**src/rtl/share_mem_pkg.sv**
```systemverilog
// Shared types and constants for the shared-memory client.
//   RdId_t         - reader identifier (reader 0 or reader 1)
//   RdRsp_t        - tagged read response {id, data}
//   RSP_FIFO_DEPTH - number of buffered responses
//   RSP_DATA_W     - response data width (matches the client's N)
package share_mem_pkg;

  localparam int RSP_FIFO_DEPTH = 2;
  localparam int RSP_DATA_W     = 4;

  typedef logic RdId_t;

  typedef struct packed {
    RdId_t                 id;
    logic [RSP_DATA_W-1:0] data;
  } RdRsp_t;

endpackage

```
**src/rtl/share_mem_rsp_fifo.sv**
```systemverilog
// Two-entry response FIFO for the shared-memory client.
// Ports:
//   clk, rst    - clock, asynchronous active-high reset
//   push        - write push_data into the tail
//   push_data   - response to enqueue
//   pop         - drop the head entry
//   head        - current head entry (registered storage)
//   full, empty - occupancy flags
//   count       - number of stored entries (0..2)
module share_mem_rsp_fifo
  import share_mem_pkg::*;
(
  input  logic       clk,
  input  logic       rst,
  input  logic       push,
  input  RdRsp_t     push_data,
  input  logic       pop,
  output RdRsp_t     head,
  output logic       full,
  output logic       empty,
  output logic [1:0] count
);

  RdRsp_t     store_r [RSP_FIFO_DEPTH];
  logic       rd_ptr_r;
  logic       wr_ptr_r;
  logic [1:0] count_r;

  // Storage, pointers and occupancy; depth 2 so each pointer is a single toggling bit.
  always_ff @(posedge clk or posedge rst) begin
    if (rst) begin
      for (int i = 0; i < RSP_FIFO_DEPTH; i++) begin
        store_r[i] <= '0;
      end
      rd_ptr_r <= 1'b0;
      wr_ptr_r <= 1'b0;
      count_r  <= 2'd0;
    end else begin
      if (push) begin
        store_r[wr_ptr_r] <= push_data;
        wr_ptr_r          <= ~wr_ptr_r;
      end
      if (pop) begin
        rd_ptr_r <= ~rd_ptr_r;
      end
      case ({push, pop})
        2'b10:   count_r <= count_r + 2'd1;
        2'b01:   count_r <= count_r - 2'd1;
        default: count_r <= count_r;
      endcase
    end
  end

  assign head  = store_r[rd_ptr_r];
  assign count = count_r;
  assign full  = (count_r == 2'd2);
  assign empty = (count_r == 2'd0);

endmodule

```
**src/rtl/share_mem_client.sv**
```systemverilog
// Initiator for the shared single-read/single-write memory.
// One write client is passed straight to the memory write port; two read
// clients share the read port under round-robin arbitration with a credit
// check against the response buffer. Read data comes back one cycle after the
// grant, is forwarded from a same-cycle write where needed, and is queued as a
// tagged response with backpressure.
// Ports:
//   clk, rst                        - clock, asynchronous active-high reset
//   IN_wrValid/IN_wrAddr/IN_wrData  - write request
//   IN_rdValid[1:0]                 - read requests (bit r = reader r)
//   IN_rdAddr0/IN_rdAddr1           - read addresses
//   OUT_rdReady[1:0]                - one-hot read grant
//   IN_rspReady                     - response consumer ready
//   OUT_rspValid/OUT_rspId/OUT_rspData - response channel
//   OUT_memWe/OUT_memWAddr/OUT_memWData - memory write port
//   OUT_memSel                      - 1 selects OUT_memRAddrB, 0 selects OUT_memRAddrC
//   OUT_memRAddrB/OUT_memRAddrC     - memory read addresses
//   IN_memRData                     - memory read data (one cycle after address)
module share_mem_client
  import share_mem_pkg::*;
#(
  parameter int N  = RSP_DATA_W,
  parameter int AW = 4
) (
  input  logic          clk,
  input  logic          rst,
  input  logic          IN_wrValid,
  input  logic [AW-1:0] IN_wrAddr,
  input  logic [N-1:0]  IN_wrData,
  input  logic [1:0]    IN_rdValid,
  input  logic [AW-1:0] IN_rdAddr0,
  input  logic [AW-1:0] IN_rdAddr1,
  output logic [1:0]    OUT_rdReady,
  input  logic          IN_rspReady,
  output logic          OUT_rspValid,
  output logic          OUT_rspId,
  output logic [N-1:0]  OUT_rspData,
  output logic          OUT_memWe,
  output logic [AW-1:0] OUT_memWAddr,
  output logic [N-1:0]  OUT_memWData,
  output logic          OUT_memSel,
  output logic [AW-1:0] OUT_memRAddrB,
  output logic [AW-1:0] OUT_memRAddrC,
  input  logic [N-1:0]  IN_memRData
);

  logic          rr_r;
  logic          infl_valid_r;
  RdId_t         infl_id_r;
  logic          infl_fwd_r;
  logic [N-1:0]  infl_fwd_data_r;

  logic [1:0]    grant_s;
  logic [1:0]    pending_s;
  logic          credit_s;
  logic          pop_s;
  logic          fwd_s;
  logic [AW-1:0] gnt_addr_s;
  logic [1:0]    fifo_count_s;
  logic          fifo_full_s;
  logic          fifo_empty_s;
  RdRsp_t        push_rsp_s;
  RdRsp_t        head_s;

  assign pop_s = ~fifo_empty_s & IN_rspReady;

  // Responses still owed after this cycle's pop; at most 2 may be owed at once.
  // Pop only happens when non-empty, so the subtraction never underflows.
  assign pending_s = fifo_count_s - {1'b0, pop_s} + {1'b0, infl_valid_r};
  assign credit_s  = (pending_s < 2'd2);

  // Round-robin grant: a lone requester wins outright, rr_r breaks ties.
  always_comb begin
    grant_s = 2'b00;
    if (rst || !credit_s) begin
      grant_s = 2'b00;
    end else begin
      case (IN_rdValid)
        2'b01:   grant_s = 2'b01;
        2'b10:   grant_s = 2'b10;
        2'b11:   grant_s = rr_r ? 2'b10 : 2'b01;
        default: grant_s = 2'b00;
      endcase
    end
  end

  // The memory returns pre-write data, so a same-cycle write to the granted
  // address must be captured and substituted when the read returns.
  assign gnt_addr_s = grant_s[0] ? IN_rdAddr0 : IN_rdAddr1;
  assign fwd_s      = IN_wrValid && (IN_wrAddr == gnt_addr_s);

  // Arbitration pointer and in-flight read tracking.
  always_ff @(posedge clk or posedge rst) begin
    if (rst) begin
      rr_r            <= 1'b0;
      infl_valid_r    <= 1'b0;
      infl_id_r       <= 1'b0;
      infl_fwd_r      <= 1'b0;
      infl_fwd_data_r <= '0;
    end else begin
      infl_valid_r <= |grant_s;
      if (|grant_s) begin
        rr_r            <= grant_s[0];
        infl_id_r       <= grant_s[1];
        infl_fwd_r      <= fwd_s;
        infl_fwd_data_r <= IN_wrData;
      end
    end
  end

  assign push_rsp_s.id   = infl_id_r;
  assign push_rsp_s.data = infl_fwd_r ? infl_fwd_data_r : IN_memRData;

  share_mem_rsp_fifo u_rsp_fifo (
    .clk       (clk),
    .rst       (rst),
    .push      (infl_valid_r),
    .push_data (push_rsp_s),
    .pop       (pop_s),
    .head      (head_s),
    .full      (fifo_full_s),
    .empty     (fifo_empty_s),
    .count     (fifo_count_s)
  );

  assign OUT_rdReady   = grant_s;
  assign OUT_rspValid  = ~fifo_empty_s;
  assign OUT_rspId     = head_s.id;
  assign OUT_rspData   = head_s.data;

  assign OUT_memWe     = IN_wrValid;
  assign OUT_memWAddr  = IN_wrAddr;
  assign OUT_memWData  = IN_wrData;
  assign OUT_memSel    = grant_s[0];
  assign OUT_memRAddrB = IN_rdAddr0;
  assign OUT_memRAddrC = IN_rdAddr1;

endmodule

```
**config.mk**
```make
export PLATFORM = asap7
export DESIGN_NAME = share_mem_client
export DESIGN_NICKNAME = d
export VERILOG_FILES = /design/src/rtl/share_mem_pkg.sv /design/src/rtl/share_mem_rsp_fifo.sv /design/src/rtl/share_mem_client.sv
export SDC_FILE = /design/constraint.sdc
export NUM_CORES = 1
export LEC_CHECK = 0
export ABC_AREA = 1
export BUFFER_PORTS_ARGS = -buffer_cell BUFx4_ASAP7_75t_R
export CAP_MARGIN = 5
export CORE_MARGIN = 1.5
export CORE_UTILIZATION = 53
export CORNER = BC
export CTS_CLUSTER_DIAMETER = 20
export DETAILED_ROUTE_END_ITERATION = 8
export PLACE_DENSITY_LB_ADDON = 0.25
export SLEW_MARGIN = 20
export SYNTH_ARGS = -nofsm -noshare
export SYNTH_HDL_FRONTEND = slang
export SYNTH_HIERARCHICAL = 1
export SYNTH_MINIMUM_KEEP_SIZE = 0
export SYNTH_SLANG_ARGS = --single-unit
```
**constraint.sdc**
```tcl
# times in ps, capacitances in fF
create_clock -name clk -period 260 [get_ports clk]
set_clock_uncertainty 20 [all_clocks]
set_input_delay 26 -clock clk [delete_from_list [all_inputs] [get_ports clk]]
set_output_delay 26 -clock clk [all_outputs]
set_load 1 [all_outputs]
```
==> impl_metrics.json, run 1 <==
{
  "io_buffers": 51,
  "die-height_um": 9.688,
  "whs_endpoint": "infl_fwd_r",
  "hold_depth": 5,
  "ant_nets": 0,
  "setup_viol_count_final": 0,
  "drtPass1Iterations": 2,
  "r2r_start": "u_rsp_fifo/count[0]",
  "grt_first_pass_wirelength_um": 752,
  "m4_usage": 0.03893,
  "cts_max_path_buffers": 2,
  "dpl_cell_area_sq_um": 29.77,
  "fmax_mhz": 3929,
  "grt_pass1_vias": 1683,
  "use_m2": 0.1214,
  "status": "complete, no violations",
  "slowest_delay_ps": 46,
  "via_per_inst": 5.438,
  "drt_iter0_markers": 10,
  "final_cell_mix": "BUFx4, NOR2x1, DFFASRHQNx1, TIEHIx1",
  "clk_pin_slew_ps": 28,
  "drv_slew": 0,
  "place.gp.congestion": 0.5046,
  "ir_drop_mv": 5.826,
  "die_w_um": 9.688,
  "insertion_delay_ps": 36,
  "vias": 1713,
  "place_inst": 288,
  "startpoint_type": "flop",
  "slew_headroom": 0.7269,
  "clkPwrFrac": 0.071,
  "rows": 24,
  "grtUsageTotal": 0.06282,
  "period_minus_slack_ps": 254.5,
  "arrival_ps": 260,
  "n_antenna_cell": 0,
  "ys_warn_count": 33,
  "syn_area_per_cell_sq_um": 0.1281,
  "reg2reg_slack_ps": 6,
  "core_region_area_sq_um": 43.04,
  "seq_power_share": 0.314,
  "cts.sinks": 22,
  "wl_per_cell_um": 1.387,
  "cp_cell_sequence": "AND2x2, NOR2x2, NAND2x2, NAND2x2, OAI21x1, NOR2x2, BUFx3, BUFx3, AOI21x1, OAI21x1, NAND2x1, NAND2x1, OAI21x1",
  "post-dp-hpwl_um": 363.7,
  "use_m3": 0.1257,
  "grt.busiest_layer": "M3",
  "wl_um": 437,
  "reg2reg_to": "infl_fwd_r",
  "power.internal_mw": 0.5002,
  "design_area_sq_um": 32.06,
  "syn_inst": 185,
  "grt_max_degree": 15,
  "fill_cells": 232,
  "grt_remaining_overflow": 0,
  "cp_max_fo": 4,
  "cts-root-buf": "BUFx2",
  "critPathTopFamily": "simple AND/OR/NAND/NOR gates",
  "crit_path_end_kind": "flop",
  "p_switching_mw": 0.3412,
  "ff2ff_path_depth": 13,
  "swShare": 0.4055,
  "cp.required_ps": 265,
  "worst-slew-pin-transition_ps": 87.38,
  "comb_power_share": 0.615,
  "htreeDepth": 1,
  "cts_tree": "built",
  "drc": 0,
  "crit_path_frequent_cell": "OAI21x1",
  "crit_type": "flop to flop",
  "layout-drive-gt1-share": 0.4644,
  "hold_start": "IN_wrValid",
  "numCtsBuffers": 3,
  "hold_viol_final": 0,
  "powerDensity_mw_per_mm2": 26240,
  "start_util": 0.5508,
  "leakagePower_nw": 17.23,
  "crit_buf_inv": 2,
  "rsz0062_at_grt": "true",
  "drv_cap": 0,
  "syn_area_sq_um": 23.71,
  "finalNonFillerCells": 315,
  "hold_class": "primary input to flop",
  "dieArea_sq_um": 93.86,
  "area_growth_pct": 35.24,
  "final_common_cell": "BUFx4",
  "fin_crit_sh": 0.9788,
  "slowest_stage": "DFFASRHQNx1",
  "final_nets": 294,
  "ioPinCount": 52
}
power by group through the flow:
stage / clock network [mW] / registers [mW] / logic [mW]
after floorplan: 0 / 0.257 / 0.399
after global placement: 0 / 0.270 / 0.480
after detailed placement: 0 / 0.271 / 0.486
after CTS: 0.0608 / 0.264 / 0.509
after global routing: 0.0635 / 0.268 / 0.542
final: 0.0594 / 0.264 / 0.518
layout make-up:
cell class              instances  area (sq um)  share of cell area
clock buffers                   3        0.2187            0.006821
clock inverters                 1       0.07290            0.002274
inverters                      29         1.487             0.04638
multi-input cells             109         11.94              0.3724
flip-flops and latches         22         8.340              0.2601
well taps                      48         1.400             0.04366
tie cells                      22        0.9623             0.03001
repair buffers                 81         7.640              0.2383
sequential cells by signal (all words and copies together), names as in the netlist:
name	flops
infl_id_r	1
infl_fwd_r	1
infl_fwd_data_r	4
u_rsp_fifo/count	2
u_rsp_fifo/store_r	10
infl_valid_r	1
u_rsp_fifo/rd_ptr_r	1
rr_r	1
u_rsp_fifo/wr_ptr_r	1
worst max path at each step:
stage / from / endpoint / slack (ps) / cells after the start
after floorplan: u_rsp_fifo/count[0] / infl_fwd_r / 7 / 12
after global placement: u_rsp_fifo/count[0] / infl_fwd_r / 11 / 12
after detailed placement: u_rsp_fifo/count[0] / infl_fwd_r / 7 / 12
after CTS: u_rsp_fifo/count[0] / OUT_rdReady[1] / 0.3 / 11
after global routing: u_rsp_fifo/count[1] / infl_fwd_r / -3 / 13
final: u_rsp_fifo/count[0] / infl_fwd_r / 6 / 13
what timing repair did:
| item | CTS | global route |
|---|---|---|
| resized for setup | 1 | 5 |
| gates cloned | 0 | 0 |
| setup endpoints to repair | 3 | 8 |
| pin swaps | 3 | 6 |
| hold buffers | 15 | 1 |
| endpoints found under the hold margin | 28 | 1 |
| setup buffers | 5 | 2 |
through the flow:
| step | total power, mW | TNS, ps | hold slack [ps] | util | setup WS (ps) |
|---|---|---|---|---|---|
| 2_1_floorplan | 0.6559 | 0 | 3.112 | - | 6.589 |
| 3_3_place_gp | 0.7498 | 0 | 25.33 | 0.6917 | 10.79 |
| 3_5_place_dp | 0.7561 | 0 | 25.41 | 0.6917 | 7.200 |
| 4_1_cts | 0.8335 | 0 | 0.2610 | 0.7344 | 0.3267 |
| 5_1_grt | 0.8738 | -11.26 | 1.069 | 0.7449 | -3.100 |
| 6_report | 0.8414 | 0 | 1.730 | 0.7449 | 5.507 |
metal layers:
layer	up-vias	routed length (um)
M1	694	-
M2	897	148
M3	96	213
M4	26	52
M5	0	22
M6	0	0
M7	-	0
worst min-delay path, stage by stage:
cell and delay [ps]:
BUFx4 16, NAND2x1 9, AOI21x1 6, NAND2x1 8, OAI21x1 7
No activity file was read; power rests on OpenSTA's default activity.
==> run 2: changes to the inputs <==
--- a/config.mk
+++ b/config.mk
@@ -13,6 +13,7 @@
 export CORNER = BC
 export CTS_CLUSTER_DIAMETER = 20
 export DETAILED_ROUTE_END_ITERATION = 8
+export HOLD_SLACK_MARGIN = 15.0
 export PLACE_DENSITY_LB_ADDON = 0.25
 export SLEW_MARGIN = 20
 export SYNTH_ARGS = -nofsm -noshare
==> run 2 against run 1 <==
Against the previous run: combinational power grew 1%; hold slack gained 13 ps; flip-flop and latch count is the same; sequential power is essentially flat; worst setup slack lost 3.5 ps; critical endpoint is now OUT_memSel; clock-buffer cell count is the same; clock power grew 2%; global-route usage grew 0.74 points.
==> impl_metrics.json, run 2 (synthesis gave the netlist of run 1 again) <==
{
  "status": "complete, no violations",
  "leakagePower_nw": 18.34,
  "hold_class": "primary input to async pin",
  "largest_register_ffs": 10,
  "cp_max_fo": 3,
  "utilization": 0.7886,
  "fmax_mhz": 3876,
  "via_per_inst": 5.394,
  "place.gp.congestion": 0.5046,
  "wl_m2_um": 164,
  "die-height_um": 9.688,
  "cts.sinks": 22,
  "htreeDepth": 1,
  "powerDensity_mw_per_mm2": 24960,
  "period_minus_slack_ps": 258.0,
  "wl_um": 487,
  "wl_m3_um": 240,
  "drv_slew": 0,
  "post-dp-hpwl_um": 363.7,
  "slew_headroom": 0.7260,
  "rows": 24,
  "crit_type": "flop to output port",
  "arrival_ps": 212,
  "insertion_delay_ps": 37,
  "dr_wl_m4_um": 58,
  "ir_drop_mv": 5.660,
  "ant_nets": 0,
  "numCtsBuffers": 3,
  "ioPinCount": 52,
  "cts-root-buf": "BUFx2",
  "die_w_um": 9.688,
  "start_util": 0.5508,
  "hold_slack_ps": 14.73,
  "final_cell_mix": "BUFx4, BUFx2, NOR2x1, DFFASRHQNx1, TIEHIx1",
  "grt_first_pass_wirelength_um": 835,
  "worst-slew-pin-transition_ps": 87.67,
  "dieArea_sq_um": 93.86,
  "vias": 1850,
  "regArea_sq_um": 8.340,
  "grtUsageTotal": 0.07024,
  "setup_viol_count_final": 0,
  "cp.required_ps": 214,
  "multi_input_area_sq_um": 11.81,
  "final_common_cell": "BUFx4",
  "fill_cells": 206,
  "io_buffers": 51,
  "drtPass1Iterations": 2,
  "final_nets": 322,
  "layout-drive-gt1-share": 0.5119,
  "drv_cap": 0,
  "cts_max_path_buffers": 2,
  "fin_crit_sh": 0.9922,
  "rsz0062_at_grt": "true",
  "grt_pass1_vias": 1836,
  "drt_iter0_markers": 18,
  "largest_register": "u_rsp_fifo/store_r",
  "core_region_area_sq_um": 43.04,
  "area_growth_pct": 43.17,
  "clk_pin_slew_ps": 30,
  "wl_per_cell_um": 1.420,
  "total_power_mw": 0.8473,
  "crit_path_end_kind": "output port",
  "grt_max_degree": 15,
  "hold_viol_final": 0,
  "n_antenna_cell": 0,
  "grt_remaining_overflow": 0,
  "drc": 0,
  "startpoint_type": "flop",
  "cts_tree": "built"
}
-- run 2: cell types whose count changed in the layout (fill, tap and decap cells not counted), sizes merged --
cell  before  now
BUF       84  112
-- run 2: metrics by stage --
step	std cells	area, sq um	TNS [ps]	setup slack, ps
finish	343	33.94	0	2.035
global route	343	33.94	-32.66	-5.357
CTS	341	33.72	0	0.3267
detailed placement	288	29.77	0	7.200
global placement	288	29.77	0	10.79
floorplan	205	24.58	0	6.589
-- run 2: timing repair --
| item | CTS | global route |
|---|---|---|
| setup buffers | 5 | 2 |
| resized for setup | 1 | 3 |
| setup endpoints to repair | 3 | 8 |
| pin swaps | 3 | 5 |
| hold buffers | 44 | 0 |
| hold endpoints to repair | 37 | 0 |
-- run 2: path summary, 6_finish.rpt --
kind                                       start               endpoint  slack [ps]  cells after the start
setup / recovery             u_rsp_fifo/count[0]             OUT_memSel           2                     10
hold / removal                               rst                   rr_r          15                      5
setup reg to reg             u_rsp_fifo/count[0]             infl_fwd_r           2                     14
hold reg to reg            u_rsp_fifo/store_r[4]  u_rsp_fifo/store_r[4]          28                      2
max in group asynchronous                    rst    u_rsp_fifo/rd_ptr_r         185                      4
min in group clk                    IN_wrAddr[3]             infl_fwd_r          18                      6
-- run 2: critical path, stage by stage (launching register included) --
cell and delay (ps):
DFFASRHQNx1 46, BUFx3 17, INVx3 6, INVx2 5, NOR2x1 10, NAND2x2 15, BUFx3 15, NAND3x1 14
NAND3x2 17, INVx2 9, BUFx4 20
-- run 2: layout make-up --
| type | instances | share of cell area |
|---|---|---|
| Tie cell | 22 | 0.02835 |
| Inverter | 29 | 0.04381 |
| Clock inverter | 1 | 0.002148 |
| Tap cell | 48 | 0.04124 |
| Multi-Input combinational cell | 109 | 0.3479 |
| Timing Repair Buffer | 109 | 0.2844 |
| Clock buffer | 3 | 0.006443 |
| Sequential cell | 22 | 0.2457 |
-- run 2: layer usage --
metal / up-vias / GRT usage / part of all wire
M7: - / 0 / 0
M6: 0 / 0 / 0
M5: 0 / 0.02275 / 0.049
M4: 26 / 0.04027 / 0.12
M3: 101 / 0.1436 / 0.49
M2: 973 / 0.1357 / 0.34
M1: 750 / - / -
-- run 2: report_power, final --
part | internal (mW) | switching [mW] | leakage [nW]
Sequential | 0.210 | 0.0540 | 2.51
Clock | 0.0180 | 0.0425 | 0.179
Combinational | 0.277 | 0.246 | 15.6
Total | 0.505 | 0.342 | 18.3
